Note: the PDK is modified. The flow below ran on IHP SG13G2 with a modified .lib file, in which the cells' delays, pin capacitances and power were randomly rescaled. The results are therefore not those of the original IHP SG13G2. The other PDK files (.lef, .gds, wire RC) are unchanged.

`config.mk`:
```
export PLATFORM = ihp-sg13g2
export DESIGN_NAME = max7219_refresh_scheduler
export DESIGN_NICKNAME = d
export VERILOG_FILES = /design/src/rtl/max7219_pkg.sv /design/src/rtl/max7219_word_fmt.sv /design/src/rtl/max7219_refresh_scheduler.sv
export SDC_FILE = /design/constraint.sdc
export NUM_CORES = 1
export LEC_CHECK = 0
export ABC_AREA = 1
export BUFFER_PORTS_ARGS = -buffer_cell sg13g2_buf_2
export CAP_MARGIN = 30
export CORE_UTILIZATION = 40
export CTS_CLUSTER_SIZE = 4
export DETAILED_ROUTE_END_ITERATION = 6
export LIB_FILES = /design/modified/sg13g2_stdcell_typ_1p20V_25C.lib
export PLACE_DENSITY = 0.61
export SLEW_MARGIN = 25
export SYNTH_ARGS = -nofsm -noshare
export SYNTH_HDL_FRONTEND = slang
export SYNTH_SLANG_ARGS = --single-unit
```
`constraint.sdc`:
```
create_clock -name clk -period 1.9 [get_ports clk]
set_input_delay 0.475 -clock clk [delete_from_list [all_inputs] [get_ports clk]]
set_output_delay 0.475 -clock clk [all_outputs]
set_load 0.01 [all_outputs]
```
`src/rtl/max7219_pkg.sv`:
```
// Shared constants and types for the MAX7219 refresh scheduler.
package max7219_pkg;

  localparam logic [3:0] ADDR_DIGIT0    = 4'h1;
  localparam logic [3:0] ADDR_DECODE    = 4'h9;
  localparam logic [3:0] ADDR_INTENSITY = 4'hA;
  localparam logic [3:0] ADDR_SCAN      = 4'hB;
  localparam logic [3:0] ADDR_SHUTDOWN  = 4'hC;
  localparam logic [3:0] ADDR_TEST      = 4'hF;

  localparam int unsigned INIT_LEN = 5;

  typedef enum logic [1:0] {ST_INIT, ST_IDLE, ST_FRAME, ST_CFG} state_t;
  typedef enum logic {PH_ISSUE, PH_WAITD} phase_t;
  typedef enum logic [1:0] {FMT_INIT, FMT_DIGIT, FMT_INTEN} fmt_mode_t;

endpackage

```
`src/rtl/max7219_word_fmt.sv`:
```
// Combinational packer: builds the 16-bit {4'h0, addr, data} driver word.
module max7219_word_fmt
  import max7219_pkg::*;
#(
  parameter logic [2:0] SCAN_LIMIT     = 3'd5,
  parameter logic [3:0] INTENSITY_INIT = 4'h8
) (
  input  fmt_mode_t   i_mode,
  input  logic [2:0]  i_idx,
  input  logic [7:0]  i_data,
  output logic [15:0] o_word
);

  logic [3:0] w_digit_addr;

  assign w_digit_addr = ADDR_DIGIT0 + {1'b0, i_idx};

  always_comb begin
    o_word = '0;
    case (i_mode)
      FMT_INIT: begin
        case (i_idx)
          3'd0:    o_word = {4'h0, ADDR_SHUTDOWN, 8'h01};
          3'd1:    o_word = {4'h0, ADDR_DECODE, 8'hFF};
          3'd2:    o_word = {4'h0, ADDR_SCAN, 5'b00000, SCAN_LIMIT};
          3'd3:    o_word = {4'h0, ADDR_INTENSITY, 4'h0, INTENSITY_INIT};
          3'd4:    o_word = {4'h0, ADDR_TEST, 8'h00};
          default: o_word = '0;
        endcase
      end
      FMT_DIGIT: o_word = {4'h0, w_digit_addr, i_data};
      FMT_INTEN: o_word = {4'h0, ADDR_INTENSITY, i_data};
      default:   o_word = '0;
    endcase
  end

endmodule

```
`src/rtl/max7219_refresh_scheduler.sv`:
```
// Sequences init, per-tick digit refresh frames and intensity updates to the SPI master.
module max7219_refresh_scheduler
  import max7219_pkg::*;
#(
  parameter int unsigned NUM_DIGITS     = 6,
  parameter logic [2:0]  SCAN_LIMIT     = 3'd5,
  parameter logic [3:0]  INTENSITY_INIT = 4'h8
) (
  input  logic                    clk,
  input  logic                    res,
  input  logic                    tick,
  input  logic                    display_ena,
  input  logic [4*NUM_DIGITS-1:0] digits,
  input  logic [NUM_DIGITS-1:0]   dp_mask,
  input  logic                    intensity_req,
  input  logic [3:0]              intensity_val,
  output logic                    intensity_ack,
  output logic                    word_valid,
  output logic [15:0]             word_data,
  input  logic                    word_accept,
  input  logic                    word_done,
  output logic                    init_done,
  output logic                    busy,
  output logic                    overrun
);

  localparam logic [2:0] LAST_INIT  = 3'(INIT_LEN - 1);
  localparam logic [2:0] LAST_DIGIT = 3'(NUM_DIGITS - 1);

  state_t                  r_state, w_nxt_state;
  phase_t                  r_phase, w_nxt_phase;
  logic [2:0]              r_idx, w_nxt_idx, w_idx_inc, w_fmt_idx;
  logic                    r_valid, r_init_done, r_busy, r_ack, r_ovr, r_pend;
  logic [15:0]             r_word;
  logic [4*NUM_DIGITS-1:0] r_snap_digits;
  logic [NUM_DIGITS-1:0]   r_snap_dp;
  logic                    w_load, w_clr_valid, w_snap, w_init_fin, w_ack, w_ovr;
  logic                    w_pend_nxt, w_tick;
  fmt_mode_t               w_fmt_mode;
  logic [7:0]              w_fmt_data;
  logic [15:0]             w_word;

  assign w_tick    = tick & display_ena;
  assign w_idx_inc = r_idx + 3'd1;

  max7219_word_fmt #(
    .SCAN_LIMIT    (SCAN_LIMIT),
    .INTENSITY_INIT(INTENSITY_INIT)
  ) u_fmt (
    .i_mode(w_fmt_mode),
    .i_idx (w_fmt_idx),
    .i_data(w_fmt_data),
    .o_word(w_word)
  );

  // Next word is formatted from next-state values so it registers on the same edge it is chosen.
  always_comb begin
    w_nxt_state = r_state;
    w_nxt_phase = r_phase;
    w_nxt_idx   = r_idx;
    w_load      = 1'b0;
    w_clr_valid = 1'b0;
    w_snap      = 1'b0;
    w_init_fin  = 1'b0;
    w_ack       = 1'b0;
    w_ovr       = 1'b0;
    w_pend_nxt  = r_pend;
    w_fmt_mode  = FMT_INIT;
    w_fmt_idx   = r_idx;
    w_fmt_data  = '0;
    case (r_state)
      ST_IDLE: begin
        if (intensity_req) begin
          w_nxt_state = ST_CFG;
          w_nxt_phase = PH_ISSUE;
          w_load      = 1'b1;
          w_fmt_mode  = FMT_INTEN;
          w_fmt_data  = {4'h0, intensity_val};
          if (w_tick) begin
            if (r_pend) w_ovr = 1'b1;
            else        w_pend_nxt = 1'b1;
          end
        end else if (r_pend || w_tick) begin
          w_nxt_state = ST_FRAME;
          w_nxt_phase = PH_ISSUE;
          w_nxt_idx   = '0;
          w_load      = 1'b1;
          w_snap      = 1'b1;
          w_pend_nxt  = 1'b0;
          w_fmt_mode  = FMT_DIGIT;
          w_fmt_idx   = '0;
          w_fmt_data  = {dp_mask[0], 3'b000, digits[3:0]};
        end
      end
      default: begin
        if (r_state != ST_INIT && w_tick) begin
          if (r_pend) w_ovr = 1'b1;
          else        w_pend_nxt = 1'b1;
        end
        if (r_phase == PH_ISSUE) begin
          if (!r_valid) begin
            w_load = 1'b1;
          end else if (word_accept) begin
            w_clr_valid = 1'b1;
            w_nxt_phase = PH_WAITD;
            w_ack       = (r_state == ST_CFG);
          end
        end else if (word_done) begin
          case (r_state)
            ST_INIT: begin
              if (r_idx == LAST_INIT) begin
                w_nxt_state = ST_IDLE;
                w_init_fin  = 1'b1;
              end else begin
                w_nxt_idx   = w_idx_inc;
                w_nxt_phase = PH_ISSUE;
                w_load      = 1'b1;
                w_fmt_idx   = w_idx_inc;
              end
            end
            ST_FRAME: begin
              if (r_idx == LAST_DIGIT) begin
                w_nxt_state = ST_IDLE;
              end else begin
                w_nxt_idx   = w_idx_inc;
                w_nxt_phase = PH_ISSUE;
                w_load      = 1'b1;
                w_fmt_mode  = FMT_DIGIT;
                w_fmt_idx   = w_idx_inc;
                w_fmt_data  = {r_snap_dp[w_idx_inc], 3'b000, r_snap_digits[4*w_idx_inc +: 4]};
              end
            end
            default: w_nxt_state = ST_IDLE;
          endcase
        end
      end
    endcase
  end

  always_ff @(posedge clk or posedge res) begin
    if (res) begin
      r_state       <= ST_INIT;
      r_phase       <= PH_ISSUE;
      r_idx         <= '0;
      r_valid       <= 1'b0;
      r_word        <= '0;
      r_init_done   <= 1'b0;
      r_busy        <= 1'b1;
      r_ack         <= 1'b0;
      r_ovr         <= 1'b0;
      r_pend        <= 1'b0;
      r_snap_digits <= '0;
      r_snap_dp     <= '0;
    end else begin
      r_state <= w_nxt_state;
      r_phase <= w_nxt_phase;
      r_idx   <= w_nxt_idx;
      if (w_load) begin
        r_valid <= 1'b1;
        r_word  <= w_word;
      end else if (w_clr_valid) begin
        r_valid <= 1'b0;
      end
      if (w_snap) begin
        r_snap_digits <= digits;
        r_snap_dp     <= dp_mask;
      end
      if (w_init_fin) r_init_done <= 1'b1;
      r_busy <= (w_nxt_state != ST_IDLE);
      r_ack  <= w_ack;
      r_ovr  <= w_ovr;
      r_pend <= w_pend_nxt;
    end
  end

  assign word_valid    = r_valid;
  assign word_data     = r_word;
  assign init_done     = r_init_done;
  assign busy          = r_busy;
  assign intensity_ack = r_ack;
  assign overrun       = r_ovr;

endmodule

```
`ihp-sg13g2_excerpts/config.mk`:
```
# From ihp-sg13g2/config.mk (excerpt)
# A value set with ?= is a default, which the design's own settings replace.
export DONT_USE_CELLS += \
sg13g2_lgcp_1 \
sg13g2_sighold \
sg13g2_slgcp_1 \
sg13g2_dfrbp_2
export IO_PLACER_V ?= Metal2
export IO_PLACER_H ?= Metal3
export MIN_ROUTING_LAYER    ?= Metal2
export MAX_ROUTING_LAYER    ?= Metal5
```
`ihp-sg13g2_excerpts/tech.lef`:
```
# From ihp-sg13g2/lef/sg13g2_tech.lef (excerpt)
LAYER Metal2
  TYPE ROUTING ;
  DIRECTION VERTICAL ;
  PITCH 0.48 ;
  WIDTH 0.20 ;
END Metal2
LAYER Metal3
  TYPE ROUTING ;
  DIRECTION HORIZONTAL ;
  PITCH 0.42 ;
  WIDTH 0.20 ;
END Metal3
LAYER Metal4
  TYPE ROUTING ;
  DIRECTION VERTICAL ;
  PITCH 0.48 ;
  WIDTH 0.20 ;
END Metal4
LAYER Metal5
  TYPE ROUTING ;
  DIRECTION HORIZONTAL ;
  PITCH 0.42 ;
  WIDTH 0.20 ;
END Metal5
# From ihp-sg13g2/lef/sg13g2_stdcell.lef (excerpt)
SITE CoreSite
  CLASS CORE ;
  SIZE 0.48 BY 3.78 ;
END CoreSite
```
`ihp-sg13g2_excerpts/setRC.tcl`:
```
# From ihp-sg13g2/setRC.tcl (excerpt)
# kohm/um and pF/um, for estimates until the routed wires are extracted.
set_layer_rc -layer Metal2 -resistance 2.53519E-03 -capacitance 1.69121E-04
set_layer_rc -layer Metal3 -resistance 1.54329E-03 -capacitance 1.82832E-04
set_layer_rc -layer Metal4 -resistance 6.31424E-04 -capacitance 1.66454E-04
set_layer_rc -layer Metal5 -resistance 6.84051E-04 -capacitance 8.57431E-05
set_wire_rc -signal -resistance 2.07259E-03 -capacitance 1.73072E-04
set_wire_rc -clock -resistance 2.48603E-03 -capacitance 1.44812E-04
```
`ihp-sg13g2_excerpts/modified/cells.lib`:
```
/* modified .lib: these are not the original PDK's values */
/* Excerpt of the modified library that the flow read. It holds, for a selection of cell families,
   the type with the most total area after synthesis of run 1. Some cells of the worst setup path
   after layout of run 1 are included. Some of that path's arcs have their delay table, with only
   the index points near the path's slews and loads. Where several tables fit an arc's edges, the
   slowest sets its delay; tables that set no delay on this path are left out. The other tables are
   samples, cut to their first index points. Other cells, attributes and tables are omitted. */
/* /design/modified/sg13g2_stdcell_typ_1p20V_25C.lib (modified) */
library (sg13g2_stdcell_typ_1p20V_25C) {
  delay_model : table_lookup;
  capacitive_load_unit (1,pf);
  leakage_power_unit : "1pW";
  time_unit : "1ns";
  voltage_unit : "1V";
  nom_voltage : 1.2;
  power_lut_template (POWER_7x7ds1) {
    variable_1 : input_transition_time;
    variable_2 : total_output_net_capacitance;
  }
  lu_table_template (TIMING_DELAY_7x7ds1) {
    variable_1 : input_net_transition;
    variable_2 : total_output_net_capacitance;
  }
  power_lut_template (passive_POWER_7x1ds1) {
    variable_1 : input_transition_time;
  }
  cell (sg13g2_a21oi_1) {
    area : 9.072;
    cell_leakage_power : 90.4368;
    pin (Y) {
      direction : "output";
      function : "!((A1*A2)+B1)";
      timing () {
        related_pin : "A1";
        timing_sense : negative_unate;
        timing_type : combinational;
        cell_rise (TIMING_DELAY_7x7ds1) {
          index_1 ("0.0186, 0.0966, 0.174");
          index_2 ("0.001, 0.0234, 0.039");
          values ( \
            "0.0534776, 0.203721, 0.306359", \
            "0.0828185, 0.240725, 0.343846", \
            "0.0988797, 0.271835, 0.376268" \
          );
        }
      }
    }
    pin (A1) {
      direction : "input";
      capacitance : 0.002381;
      rise_capacitance : 0.00235888;
      fall_capacitance : 0.00240312;
    }
    pin (A2) {
      direction : "input";
      capacitance : 0.0024091;
      rise_capacitance : 0.0024457;
      fall_capacitance : 0.0023725;
    }
    pin (B1) {
      direction : "input";
      capacitance : 0.00227385;
      rise_capacitance : 0.00232955;
      fall_capacitance : 0.00221815;
    }
  }
  cell (sg13g2_buf_2) {
    area : 9.072;
    pin (X) {
      direction : "output";
      function : "A";
      timing () {
        related_pin : "A";
        timing_sense : positive_unate;
        timing_type : combinational;
        cell_rise (TIMING_DELAY_7x7ds1) {
          index_1 ("0.174, 0.3294");
          index_2 ("0.001, 0.0468");
          values ( \
            "0.201323, 0.325634", \
            "0.261274, 0.392816" \
          );
        }
      }
    }
    pin (A) {
      direction : "input";
      capacitance : 0.00233114;
      rise_capacitance : 0.00237007;
      fall_capacitance : 0.00229221;
    }
  }
  cell (sg13g2_buf_8) {
    area : 23.5872;
    cell_leakage_power : 464.102;
    pin (X) {
      direction : "output";
      function : "A";
    }
    pin (A) {
      direction : "input";
      capacitance : 0.00762354;
      rise_capacitance : 0.00775088;
      fall_capacitance : 0.00749622;
    }
  }
  cell (sg13g2_dfrbpq_1) {
    area : 48.9888;
    cell_leakage_power : 255.258;
    pin (Q) {
      direction : "output";
      function : "IQ";
      timing () {
        related_pin : "CLK";
        timing_sense : non_unate;
        timing_type : rising_edge;
        cell_fall (TIMING_DELAY_7x7ds1) {
          index_1 ("0.0186, 0.0966, 0.174");
          index_2 ("0.001, 0.0234, 0.039");
          values ( \
            "0.163542, 0.221665, 0.258355", \
            "0.203408, 0.261664, 0.298499", \
            "0.230208, 0.288433, 0.325228" \
          );
        }
      }
    }
    pin (CLK) {
      direction : "input";
      capacitance : 0.00180029;
      rise_capacitance : 0.00193008;
      fall_capacitance : 0.00164887;
      internal_power () {
        rise_power (passive_POWER_7x1ds1) {
          index_1 ("0.0186, 0.0966, 0.174");
          values ( \
            "0.0100526, 0.00970106, 0.00972508" \
          );
        }
      }
    }
    pin (D) {
      direction : "input";
      capacitance : 0.000922753;
      rise_capacitance : 0.000916195;
      fall_capacitance : 0.000929318;
    }
    pin (RESET_B) {
      direction : "input";
      capacitance : 0.00330633;
      rise_capacitance : 0.00331278;
      fall_capacitance : 0.00330095;
    }
    ff (IQ,IQN) {
      clear : "RESET_B'";
      clocked_on : "CLK";
      next_state : "D";
    }
  }
  cell (sg13g2_inv_1) {
    area : 5.4432;
    cell_leakage_power : 28.3514;
    pin (Y) {
      direction : "output";
      function : "!(A)";
      timing () {
        related_pin : "A";
        timing_sense : negative_unate;
        timing_type : combinational;
        cell_rise (TIMING_DELAY_7x7ds1) {
          index_1 ("0.0186, 0.0966");
          index_2 ("0.001, 0.0234, 0.039");
          values ( \
            "0.0220042, 0.0908397, 0.137107", \
            "0.0426217, 0.136296, 0.184406" \
          );
        }
      }
    }
    pin (A) {
      direction : "input";
      capacitance : 0.00275275;
      rise_capacitance : 0.00280243;
      fall_capacitance : 0.00270308;
    }
  }
  cell (sg13g2_mux2_1) {
    area : 18.144;
    cell_leakage_power : 105.926;
    pin (X) {
      direction : "output";
      function : "(!S*A0)+(S*A1)";
      timing () {
        related_pin : "S";
        timing_sense : negative_unate;
        timing_type : combinational;
        when : "(A0 * !A1)";
        cell_fall (TIMING_DELAY_7x7ds1) {
          index_1 ("0.0186, 0.0966, 0.174");
          index_2 ("0.001, 0.0234");
          values ( \
            "0.184347, 0.27223", \
            "0.228749, 0.316536", \
            "0.257044, 0.344673" \
          );
        }
      }
      internal_power () {
        related_pin : "S";
        rise_power (POWER_7x7ds1) {
          index_1 ("0.0186, 0.0966, 0.174");
          index_2 ("0.001, 0.0234");
          values ( \
            "0.00916754, 0.00955194", \
            "0.00907528, 0.0094402", \
            "0.00904377, 0.00933718" \
          );
        }
      }
    }
    pin (A0) {
      direction : "input";
      capacitance : 0.00225225;
      rise_capacitance : 0.00228664;
      fall_capacitance : 0.00221784;
    }
    pin (A1) {
      direction : "input";
      capacitance : 0.00233653;
      rise_capacitance : 0.00237079;
      fall_capacitance : 0.00230228;
    }
    pin (S) {
      direction : "input";
      capacitance : 0.00409075;
      rise_capacitance : 0.00412824;
      fall_capacitance : 0.00405326;
    }
  }
  cell (sg13g2_nand2_1) {
    area : 7.2576;
    cell_leakage_power : 45.4975;
    pin (Y) {
      direction : "output";
      function : "!(A*B)";
    }
    pin (A) {
      direction : "input";
      capacitance : 0.001847;
      rise_capacitance : 0.00187369;
      fall_capacitance : 0.0018203;
    }
    pin (B) {
      direction : "input";
      capacitance : 0.001906;
      rise_capacitance : 0.00198146;
      fall_capacitance : 0.00183053;
    }
  }
  cell (sg13g2_nand2_2) {
    area : 10.8864;
    pin (Y) {
      direction : "output";
      function : "!(A*B)";
      timing () {
        related_pin : "A";
        timing_sense : negative_unate;
        timing_type : combinational;
        cell_fall (TIMING_DELAY_7x7ds1) {
          index_1 ("0.0186, 0.0966");
          index_2 ("0.001, 0.0468");
          values ( \
            "0.0394178, 0.182452", \
            "0.0691032, 0.241237" \
          );
        }
      }
    }
    pin (A) {
      direction : "input";
      capacitance : 0.00357864;
      rise_capacitance : 0.0036379;
      fall_capacitance : 0.00351938;
    }
    pin (B) {
      direction : "input";
      capacitance : 0.0036564;
      rise_capacitance : 0.00380948;
      fall_capacitance : 0.00350333;
    }
  }
  cell (sg13g2_nor2_1) {
    area : 7.2576;
    cell_leakage_power : 56.388;
    pin (Y) {
      direction : "output";
      function : "!(A+B)";
      internal_power () {
        related_pin : "B";
        rise_power (POWER_7x7ds1) {
          index_1 ("0.0186, 0.0966");
          index_2 ("0.001, 0.0234, 0.039");
          values ( \
            "0.00285555, 0.00338965, 0.00339286", \
            "0.00274891, 0.00306585, 0.00311126" \
          );
        }
      }
    }
    pin (A) {
      direction : "input";
      capacitance : 0.00234132;
      rise_capacitance : 0.00231938;
      fall_capacitance : 0.00236327;
    }
    pin (B) {
      direction : "input";
      capacitance : 0.00224768;
      rise_capacitance : 0.00230443;
      fall_capacitance : 0.00219091;
    }
  }
  cell (sg13g2_nor2_2) {
    area : 10.8864;
    pin (Y) {
      direction : "output";
      function : "!(A+B)";
      timing () {
        related_pin : "A";
        timing_sense : negative_unate;
        timing_type : combinational;
        cell_rise (TIMING_DELAY_7x7ds1) {
          index_1 ("0.0186, 0.0966, 0.174, 0.3294");
          index_2 ("0.001, 0.0234, 0.039, 0.0648, 0.108");
          values ( \
            "0.0409704, 0.110451, 0.157622, 0.235291, 0.365108", \
            "0.0652372, 0.142374, 0.190373, 0.268481, 0.398702", \
            "0.077574, 0.167159, 0.217958, 0.297621, 0.42818", \
            "0.092187, 0.206422, 0.26485, 0.351539, 0.487135" \
          );
        }
      }
    }
    pin (A) {
      direction : "input";
      capacitance : 0.00446856;
      rise_capacitance : 0.00443335;
      fall_capacitance : 0.00450376;
    }
    pin (B) {
      direction : "input";
      capacitance : 0.00431533;
      rise_capacitance : 0.00442836;
      fall_capacitance : 0.00420228;
    }
  }
  cell (sg13g2_o21ai_1) {
    area : 9.072;
    cell_leakage_power : 64.5864;
    pin (Y) {
      direction : "output";
      function : "!((A1+A2)*B1)";
      timing () {
        related_pin : "A1";
        timing_sense : negative_unate;
        timing_type : combinational;
        cell_rise (TIMING_DELAY_7x7ds1) {
          index_1 ("0.0186, 0.0966, 0.174");
          index_2 ("0.001, 0.0234");
          values ( \
            "0.0855571, 0.286243", \
            "0.122046, 0.327721", \
            "0.145772, 0.363219" \
          );
        }
      }
    }
    pin (A1) {
      direction : "input";
      capacitance : 0.00232637;
      rise_capacitance : 0.00239028;
      fall_capacitance : 0.00226245;
    }
    pin (A2) {
      direction : "input";
      capacitance : 0.00230501;
      rise_capacitance : 0.002434;
      fall_capacitance : 0.00217603;
    }
    pin (B1) {
      direction : "input";
      capacitance : 0.00221464;
      rise_capacitance : 0.00227674;
      fall_capacitance : 0.00215255;
    }
  }
  cell (sg13g2_tielo) {
    area : 7.2576;
    cell_leakage_power : 28.3455;
    pin (L_LO) {
      direction : "output";
      function : "0";
    }
  }
  cell (sg13g2_xnor2_1) {
    area : 14.5152;
    cell_leakage_power : 124.651;
    pin (Y) {
      direction : "output";
      function : "!(A^B)";
      timing () {
        related_pin : "A";
        timing_sense : non_unate;
        timing_type : combinational;
        cell_rise (TIMING_DELAY_7x7ds1) {
          index_1 ("0.0186, 0.0966, 0.174");
          index_2 ("0.001, 0.0234, 0.039");
          values ( \
            "0.0571159, 0.195736, 0.290164", \
            "0.0860347, 0.229512, 0.324323", \
            "0.104, 0.258685, 0.354315" \
          );
        }
      }
    }
    pin (A) {
      direction : "input";
      capacitance : 0.00550935;
      rise_capacitance : 0.00554188;
      fall_capacitance : 0.00547683;
    }
    pin (B) {
      direction : "input";
      capacitance : 0.00498654;
      rise_capacitance : 0.00500742;
      fall_capacitance : 0.00496567;
    }
  }
}
```
# results with the modified .lib
# Use of the excerpt's cells after synthesis of run 1

Instances and area:

| cell             | number | area of all instances (sq um) |
|---|---|---|
| dfrbpq_1         | 52     | 2547.4 |
| mux2_1           | 25     | 453.6 |
| nor2_1           | 42     | 304.8 |
| a21oi_1          | 27     | 244.9 |
| inv_1            | 33     | 179.6 |
| nand2_1          | 15     | 108.9 |
| nor2_2           | 10     | 108.9 |
| buf_8            | 4      | 94.3 |
| nand2_2          | 4      | 43.5 |
| o21ai_1          | 4      | 36.3 |
| xnor2_1          | 1      | 14.5 |
| buf_2            | 1      | 9.1 |
| tielo            | 1      | 7.3 |
| other types (15) | 72     | 736.2 |
| all cells        | 291    | 4889.3 |

# Slew, load and delay along the final worst setup path of run 1

With extracted wires. A load is pins plus wire; the timer also models wire resistance, so a delay can differ from the table's value at that load.

Kind: reg2reg
Launch clock arrival: 0.4198 ns

Arcs:

| cell     | arc      | transitions  | input wire delay (ns) | slew at the input (ns) | load (pF) | cell delay (ns) | output arrival (ns) |
|---|---|---|---|---|---|---|---|
| dfrbpq_1 | CLK -> Q | rise -> fall | 0.0000                | 0.0728                 | 0.0285    | 0.2610          | 0.6809 |
| nor2_2   | A -> Y   | fall -> rise | 0.0005                | 0.0985                 | 0.0102    | 0.0972          | 0.7786 |
| nand2_2  | A -> Y   | rise -> fall | 0.0001                | 0.0665                 | 0.0109    | 0.0923          | 0.8709 |
| nor2_2   | A -> Y   | fall -> rise | 0.0001                | 0.0753                 | 0.0415    | 0.1884          | 1.0594 |
| buf_2    | A -> X   | rise -> rise | 0.0010                | 0.1922                 | 0.0302    | 0.2880          | 1.3484 |
| buf_8    | A -> X   | rise -> rise | 0.0005                | 0.1276                 | 0.0376    | 0.2021          | 1.5510 |
| mux2_1   | S -> X   | rise -> fall | 0.0004                | 0.0611                 | 0.0023    | 0.2135          | 1.7649 |

Arrival time: 1.7650 ns
Data required time: 2.1966 ns
Slack: 0.4317 ns

# results with the modified .lib
==> run_results.csv, run 1 <==
group,metric,value,unit
pwr,p_seq_frac,0.540,
logic_synthesis,synth_top_area_cell,"dfrbpq_1",
clock_network,cts_buffers,9,
die,die_w,146,um
clock_network,cts_hold_buf,0,
pwr,power_density,713,mW/mm^2
critical_path,cpPeakStageDelay,0.29,ns
placed_design,routabilityCongestion,0.503,
sta,setup_tns,0,ns
sta,slew_viol_final,0,
sta,hold_viol,0,
final_layout,fin_nets,411,
logic_synthesis,ys_seq_elements,52,
min_path,min_path_type,"input port to register",
die,rows,28,
critical_path,cp.arrival,1.76,ns
pwr,switchingPower,0.00107,W
drt,wl_per_cell,24.2,um
drt,ant_nets,0,
logic_synthesis,synthCells,291,
clock_network,insertion_delay,0.42,ns
clock_network,clk_pin_slew,0.07,ns
logic_synthesis,syn-cell-area,0.00489,mm^2
pwr,intPower,0.00296,W
sta,drv_fanout,0,
die,ioPinCount,62,
logic_synthesis,synth_top_area_share,0.521,
logic_synthesis,seq_area_frac_synth,0.521,
critical_path,required,2.20,ns
drt,detail_route.wirelength,9020,um
drt,vias,2098,
pwr,power_frac_clock,0.096,
global_route,grt_max_degree,9,
critical_path,startpoint_type,"register",
clock_network,cts.sinks,52,
die,die_h,146,um
drt,drt_first_pass_iters,4,
critical_path,path_max_fanout,8,
clock_network,post-cts-setup-buffer-count,0,
logic_synthesis,synth_cell_types,28,
drt,drc,0,
critical_path,critical_path.endpoint_type,"register",
die,coreArea,0.0116,mm^2
final_layout,fillers,708,
final_layout,insertedDiodeCount,0,
clock_network,root_buffer,"buf_4",
pwr,ir_drop,13.7,mV
critical_path,path_class,"register to register",
critical_path,crit_slowest_cell,"buf_2",
critical_path,path_common_cell,"nor2_2",
final_layout,final_cell_mix,"buf_2, dfrbpq_1, nor2_1",
sta,finalSetupViolCount,0,
placed_design,hpwl,7310,um
logic_synthesis,synthTopCellsByArea,"dfrbpq_1, mux2_1, nor2_1",
clock_network,ctsResizeCount,0,
critical_path,crit_chain,"nor2_2 > nand2_2 > nor2_2 > buf_2 > buf_8 > mux2_1",
final_layout,fin_cells,372,
sta,tightestPinTransition,0.318,ns
die,initial_core_util,0.420,
sta,rsz0062_at_grt,"no",
drt,viasPerCell,5.64,
global_route,antenna_found_initial,0,
logic_synthesis,yosys_warnings,1,
global_route,first_global_vias,2301,
clock_network,cts_tree,"done",
global_route,grt_pass1_wl,14300,um
die,die_area,0.0212,mm^2
logic_synthesis,synth.avg_cell_area,16.8,um^2
drt,drtIter0Drc,47,
sta,finalCriticalPeriod,1.47,ns
sta,fin_skew,0.0106,ns
clock_network,clk_path_buf_depth,2,
placed_design,dp.cells,359,
flow_run,maxCapViolations,0,
sta,clock.fmax,681,MHz
global_route,groute.usage.overall,0.0602,
final_layout,syn_to_final_growth,15.5,%
pwr,p_leak,202,nW
sta,relSlewSlack,0.873,
clock_network,cts_max_level,3,
die,taps,0,
sta,finalCritPeriodShare,0.773,
pwr,swShare,0.266,
final_layout,drive_gt1_frac,0.272,
global_route,grt_overflow,0,
pwr,combinationalPowerShare,0.365,
run_status,status,"completed",
placed_design,portBuffers,57,
final_layout,final_common_cell,"buf_2",
==> flip-flops by register name, summed over array words and instances (netlist names) <==
signal,cells
word_data,10
r_snap_dp,6
busy,1
r_state,2
r_snap_digits,24
overrun,1
r_idx,3
intensity_ack,1
r_phase,1
init_done,1
word_valid,1
r_pend,1
==> per-layer routing <==
layer,global-route usage,up-vias,routed length (um)
Metal3,0.0953,12,3930
Metal2,0.152,926,5010
Metal4,0,0,81
Metal5,0,-,0
Metal1,-,1160,-
==> critical path, delay by kind of cell (launching register included) <==
kind / cells / cell delay (ns)
flops: 1 / 0.26
simple gates: 3 / 0.38
mux: 1 / 0.21
buf+inv: 2 / 0.49
==> final cells by class <==
class | instances | area [um^2] | area share
repair buffers | 77 | 731 | 0.129
inverters | 38 | 220 | 0.0389
tie cells | 4 | 29.0 | 0.00514
flip-flops and latches | 52 | 2550 | 0.451
multi-input cells | 188 | 1960 | 0.347
clock buffers | 13 | 160 | 0.0283
==> cells in the mapped netlist, drive strengths merged <==
cell type	n
o21ai	4
a21oi	31
mux2	25
a221oi	1
dfrbpq	52
nand2	19
buf	12
tielo	1
nor2	52
a21o	1
nor2b	16
nor3	12
inv	38
a22oi	13
xnor2	1
nand2b	1
nor4	3
nand3	9
==> kinds of logic after synthesis <==
group | share of synthesized area
other cells | 0.00148
flops | 0.521
buf+inv | 0.0764
simple gates | 0.202
xor+xnor | 0.00297
compound gates | 0.104
mux | 0.0928
==> final timing paths <==
check	slack, ns	to	depth (start not counted)	startpoint
setup / recovery	0.43	r_snap_digits[13]	6	r_state[1]
hold / removal	0.26	intensity_ack	3	word_accept
setup reg to reg	0.43	r_snap_digits[13]	6	r_state[1]
hold reg to reg	0.33	word_data[2]	2	word_data[2]
max in group asynchronous	0.96	r_snap_digits[21]	4	res
min in group asynchronous	0.45	r_snap_digits[15]	2	res
==> power groups by stage <==
stage | Combinational [W] | Clock (W) | Sequential [W]
final | 0.00147 | 0.000385 | 0.00217
after global routing | 0.00167 | 0.000442 | 0.00222
after CTS | 0.00148 | 0.000396 | 0.00218
after detailed placement | 0.00148 | 0 | 0.00221
after global placement | 0.00146 | 0 | 0.00221
after floorplan | 0.00110 | 0 | 0.00217
==> per-stage QoR <==
| stage | instance area, um^2 | worst slack [ns] | total power, W | hold slack [ns] | util |
|---|---|---|---|---|---|
| after floorplan | 4910 | 0.492 | 0.00327 | 0.292 | - |
| after global placement | 5490 | 0.137 | 0.00367 | 0.308 | 0.472 |
| after detailed placement | 5490 | 0.105 | 0.00369 | 0.304 | 0.472 |
| after CTS | 5650 | 0.403 | 0.00406 | 0.251 | 0.485 |
| after global routing | 5650 | 0.224 | 0.00433 | 0.230 | 0.485 |
| final | 5650 | 0.432 | 0.00403 | 0.262 | 0.485 |
No activity file was read; power rests on OpenSTA's default activity.
==> run 2, diff against run 1 <==
Clock period 1.9 ns to 1.49 ns, I/O delays scaled along.
# results with the modified .lib
==> run 2 against run 1 <==
- sequential power grew 29%
- sequential share of layout area shrank 1.8 points
- clock-buffer cell count is the same
- register-to-register slack lost 0.37 ns
- critical path type unchanged
- largest cell class unchanged
==> run_results.csv, run 2 (same netlist as run 1, synthesis figures left out) <==
group,metric,value,unit
placed_design,placed_area,0.00563,mm^2
global_route,grt_max_degree,9,
drt,drt-metal2-wl,5190,um
critical_path,required,1.79,ns
global_route,groute.usage.overall,0.0625,
final_layout,drive_gt1_frac,0.302,
final_layout,insertedDiodeCount,0,
drt,detail_route.wirelength,9460,um
clock_network,cts_buffers,9,
sta,clock.fmax,701,MHz
sta,finalSetupViolCount,0,
min_path,min_path_type,"input port to register",
drt,drt_first_pass_iters,4,
sta,finalCritPeriodShare,0.957,
final_layout,regMostFlops,"r_snap_digits",
drt,vias,2176,
pwr,combinationalPowerShare,0.387,
sta,drv_fanout,0,
sta,fin_skew,0.0155,ns
final_layout,multiInputGateArea,0.00199,mm^2
clock_network,root_buffer,"buf_4",
placed_design,dp_slack,-0.124,ns
pwr,p_leak,195,nW
critical_path,ff2ff_setup_slack,0.06,ns
placed_design,portBuffers,57,
pwr,switchingPower,0.00143,W
placed_design,hpwl,7570,um
critical_path,worstSetupEndpoint,"word_data[1]",
final_layout,final_common_cell,"buf_2",
global_route,first_global_vias,2295,
min_path,hp-start,"word_accept",
die,coreArea,0.0116,mm^2
critical_path,crit_chain,"inv_2 > nor2_2 > nand2_2 > nor2_1 > nor4_2 > nor2b_2 > nor2_2 > buf_8 > nor2b_1 > nor3_2 > inv_1",
die,die_w,146,um
global_route,grt_pass1_wl,14900,um
drt,wl_per_cell,24.0,um
sta,worst_slack,0.0644,ns
critical_path,critical_path.endpoint_type,"register",
final_layout,fillers,714,
critical_path,cpPeakStageDelay,0.24,ns
clock_network,clk_path_buf_depth,2,
critical_path,path_max_fanout,8,
critical_path,reg2reg_depth,11,
critical_path,timing.rr.start,"r_idx[0]",
pwr,swShare,0.267,
critical_path,startpoint_type,"register",
critical_path,crit_cells,11,
clock_network,cts.sinks,52,
final_layout,fin_nets,433,
pwr,ir_drop,9.96,mV
pwr,power_density,909,mW/mm^2
critical_path,path_class,"register to register",
sta,rsz0062_at_grt,"yes",
critical_path,startpoint,"r_idx[0]",
final_layout,syn_to_final_growth,20.8,%
drt,route.metal3.wl,4130,um
die,initial_core_util,0.420,
flow_run,maxCapViolations,0,
die,die_area,0.0212,mm^2
pwr,power_frac_clock,0.092,
final_layout,regArea,0.00255,mm^2
critical_path,reg2reg_to,"word_data[1]",
global_route,grt_overflow,0,
pwr,intPower,0.00394,W
placed_design,routabilityCongestion,0.507,
clock_network,cts_tree,"done",
clock_network,insertion_delay,0.42,ns
clock_network,clk_pin_slew,0.08,ns
drt,routed.top_layer,"Metal4",
die,ioPinCount,62,
sta,hold_viol,0,
pwr,p_seq_frac,0.521,
final_layout,final_cell_mix,"buf_2, dfrbpq_1, nor2_1",
sta,whs,0.181,ns
critical_path,cp.arrival,1.72,ns
die,die_h,146,um
drt,wl_metal4,142,um
pwr,total_power,0.00537,W
die,rows,28,
critical_path,crit_slowest_cell,"dfrbpq_2",
clock_network,cts_hold_buf,0,
drt,ant_nets,0,
global_route,antenna_found_initial,0,
sta,tightestPinTransition,0.323,ns
die,taps,0,
drt,viasPerCell,5.52,
critical_path,critPathBufInv,3,
final_layout,final_util,0.508,
drt,drtIter0Drc,89,
final_layout,fin_area,0.00591,mm^2
sta,relSlewSlack,0.871,
drt,drc,0,
sta,finalCriticalPeriod,1.43,ns
final_layout,largest_reg_flops,24,
critical_path,crit_family,"simple AND/OR/NAND/NOR gates",
run_status,status,"completed",
clock_network,cts_max_level,3,
sta,slew_viol_final,0,
critical_path,path_common_cell,"nor2_2",
[run 2: changes by cell type in the layout (fill, tap and decap cells not counted), moves of 2 or more]
cell      delta
buf_1       +17
buf_2        +2
buf_8        +3
dfrbpq_1     -4
dfrbpq_2     +4
inv_1        -3
inv_2        +3
nor2_1       -2
nor2_2       +2
[run 2: power groups by stage]
stage	Combinational [W]	Sequential, W	Clock, W
final	0.00208	0.00280	0.000492
after global placement	0.00194	0.00283	0
after global routing	0.00235	0.00286	0.000564
after detailed placement	0.00196	0.00283	0
after CTS	0.00200	0.00280	0.000516
after floorplan	0.00140	0.00276	0
[run 2: tightest hold or removal path, stage by stage]
cell    delay [ns]
buf_2         0.10
inv_1         0.05
nor4_1        0.04
[run 2: timing repair]
item | in CTS | in global routing
setup buffers | 0 | 7
setup endpoints to repair | 1 | 11
resized for setup | 1 | 14
pin swaps | 0 | 3
endpoints found under the hold margin | 0 | 0
[run 2: cell type report]
type / instances / share of cell area
clock buffers: 13 / 0.0270
flip-flops and latches: 52 / 0.433
multi-input cells: 188 / 0.338
repair buffers: 99 / 0.160
inverters: 38 / 0.0381
tie cells: 4 / 0.00492
[run 2: worst min path at each step]
stage	end	cells after the start	slack [ns]
6_report	intensity_ack	3	0.18
3_3_place_gp	init_done	1	0.30
5_1_grt	intensity_ack	3	0.14
3_5_place_dp	word_data[0]	2	0.31
2_1_floorplan	overrun	2	0.29
4_1_cts	intensity_ack	3	0.15
[run 2: layer usage]
| metal | vias to the layer above | GRT usage |
|---|---|---|
| Metal1 | 1203 | - |
| Metal2 | 946 | 0.157 |
| Metal3 | 27 | 0.0994 |
| Metal4 | 0 | 0 |
| Metal5 | - | 0 |
[run 2: per-stage QoR]
step / setup TNS [ns] / cells
floorplan: 0 / 294
global placement: -2.37 / 374
detailed placement: -3.22 / 374
CTS: 0 / 387
global route: -0.180 / 394
finish: 0 / 394
==> run 3, diff against run 2 <==
Settings changed: BUFFER_PORTS_ARGS -buffer_cell sg13g2_buf_2 to -buffer_cell sg13g2_buf_1, CAP_MARGIN 30 to 10.
# results with the modified .lib
==> run 3 against run 2 <==
- sequential share of layout area is 0.15 points higher
- first-iteration DRC count is 37% lower
- clock power hardly changed
- global-route usage is 0.28 points lower
- critical path depth is 3 lower
- fmax is 5.3% higher
- highest routed layer unchanged
==> run_results.csv, run 3 (same netlist as run 1, synthesis figures left out) <==
group,metric,value,unit
critical_path,cp.arrival,1.66,ns
die,die_h,146,um
critical_path,timing.rr.start,"r_idx[1]",
global_route,grt_max_degree,9,
final_layout,regMostFlops,"r_snap_digits",
drt,drt-metal2-wl,4970,um
sta,hold_viol,0,
clock_network,cts_buffers,9,
critical_path,required,1.79,ns
pwr,p_leak,196,nW
sta,finalCritPeriodShare,0.908,
drt,vias,2130,
min_path,whs_endpoint,"intensity_ack",
clock_network,insertion_delay,0.42,ns
critical_path,reg2reg_depth,8,
pwr,switchingPower,0.00141,W
final_layout,syn_to_final_growth,20.4,%
critical_path,path_class,"register to register",
critical_path,path_max_fanout,5,
placed_design,dp.cells,375,
flow_run,maxCapViolations,0,
die,die_w,146,um
run_status,status,"completed",
sta,finalSetupViolCount,0,
global_route,grt_overflow,0,
global_route,groute.usage.overall,0.0597,
placed_design,hpwl,7290,um
pwr,ir_drop,8.39,mV
critical_path,ff2ff_setup_slack,0.14,ns
die,taps,0,
sta,whs,0.180,ns
die,initial_core_util,0.420,
global_route,first_global_vias,2318,
drt,viasPerCell,5.37,
final_layout,fin_cells,397,
min_path,min_path_type,"input port to register",
drt,detail_route.wirelength,9020,um
sta,finalCriticalPeriod,1.35,ns
critical_path,crit_slowest_cell,"dfrbpq_2",
pwr,power_density,902,mW/mm^2
min_path,min_path_cells,3,
sta,drv_fanout,0,
die,ioPinCount,62,
drt,ant_nets,0,
sta,relSlewSlack,0.896,
drt,route.metal3.wl,3980,um
global_route,antenna_found_initial,0,
critical_path,startpoint_type,"register",
final_layout,fin_nets,436,
sta,slew_viol_final,0,
sta,tightestPinTransition,0.261,ns
placed_design,routabilityCongestion,0.505,
final_layout,final_cell_mix,"buf_1, dfrbpq_1, nor2_1",
critical_path,reg2reg_to,"word_data[0]",
final_layout,largest_reg_flops,24,
min_path,hp-start,"word_accept",
drt,drc,0,
die,die_area,0.0212,mm^2
pwr,swShare,0.265,
sta,rsz0062_at_grt,"yes",
pwr,p_seq_frac,0.525,
clock_network,clk_path_buf_depth,2,
clock_network,root_buffer,"buf_4",
global_route,grt_pass1_wl,14200,um
sta,clock.fmax,739,MHz
pwr,power_frac_clock,0.093,
final_layout,drive_gt1_frac,0.156,
final_layout,insertedDiodeCount,0,
die,coreArea,0.0116,mm^2
drt,wl_per_cell,22.7,um
pwr,combinationalPowerShare,0.382,
clock_network,cts_tree,"done",
clock_network,cts_hold_buf,0,
sta,fin_skew,0.00988,ns
drt,wl_metal4,70,um
final_layout,final_common_cell,"buf_1",
critical_path,crit_chain,"nand2_2 > xnor2_1 > buf_1 > a21oi_1 > nand2_1 > nand3_1 > a21oi_1 > nor2_1",
clock_network,clk_pin_slew,0.08,ns
die,rows,28,
drt,drtIter0Drc,56,
critical_path,path_common_cell,"a21oi_1",
clock_network,cts_max_level,3,
pwr,intPower,0.00390,W
critical_path,cpPeakStageDelay,0.25,ns
clock_network,cts.sinks,52,
critical_path,critical_path.endpoint_type,"register",
drt,drt_first_pass_iters,4,
placed_design,portBuffers,57,
## run 3: cell types whose count changed in the layout (fill, tap and decap cells not counted), moves of 2 or more
cell / previous run / this run
buf_8: 7 / 9
nor2_1: 40 / 38
buf_2: 61 / 2
nor2_2: 12 / 14
buf_1: 35 / 94
## run 3: power by group through the flow
stage | registers (W) | logic (W) | clock network, W
after detailed placement | 0.00282 | 0.00194 | 0
final | 0.00279 | 0.00203 | 0.000493
after global placement | 0.00282 | 0.00192 | 0
after global routing | 0.00285 | 0.00231 | 0.000565
after CTS | 0.00279 | 0.00194 | 0.000510
after floorplan | 0.00276 | 0.00140 | 0
## run 3: worst max path at each step
stage	from	to	slack, ns	cells past startpoint
after floorplan	intensity_req	word_data[9]	0.18	11
after global placement	intensity_req	r_snap_digits[17]	-0.15	7
after detailed placement	intensity_req	r_snap_digits[19]	-0.12	7
after CTS	r_idx[0]	word_data[3]	0.05	10
after global routing	r_idx[0]	word_data[1]	-0.05	11
final	r_idx[1]	word_data[0]	0.14	8
## run 3: layout make-up
cell class	count	area, um^2
Fill cell	709	5750
Clock buffer	13	160
Timing Repair Buffer	102	929
Inverter	38	223
Sequential cell	52	2550
Tie cell	4	29.0
Multi-Input combinational cell	188	1990
## run 3: through the flow
stage	total power, W	setup TNS (ns)	util	area, um^2	setup WS, ns
finish	0.00531	0	0.506	5890	0.136
global placement	0.00474	-3.40	0.482	5600	-0.147
floorplan	0.00417	0	-	4910	0.184
CTS	0.00524	0	0.495	5760	0.0501
global route	0.00572	-0.0923	0.506	5890	-0.0454
detailed placement	0.00476	-3.11	0.482	5600	-0.124
## run 3: timing repair
item / in CTS / in global routing
endpoints found under the setup margin: 0 / 17
gates resized for setup: 0 / 14
setup buffers: 0 / 9
## run 3: critical path, delay by kind of cell, from the launching register on
family	cells	cell delay [ns]
flip-flops	1	0.25
AND/OR/NAND/NOR	4	0.35
AO/OA/AOI/OAI	2	0.19
buffers and inverters	1	0.22
XOR/XNOR	1	0.22
## run 3: metal layers
metal   GRT usage  part of all wire  vias to the layer above
Metal2      0.151              0.55                      910
Metal3     0.0946              0.44                       16
Metal1          -                 -                     1204
Metal4   0.000217            0.0078                        0
Metal5          0                 0                        -
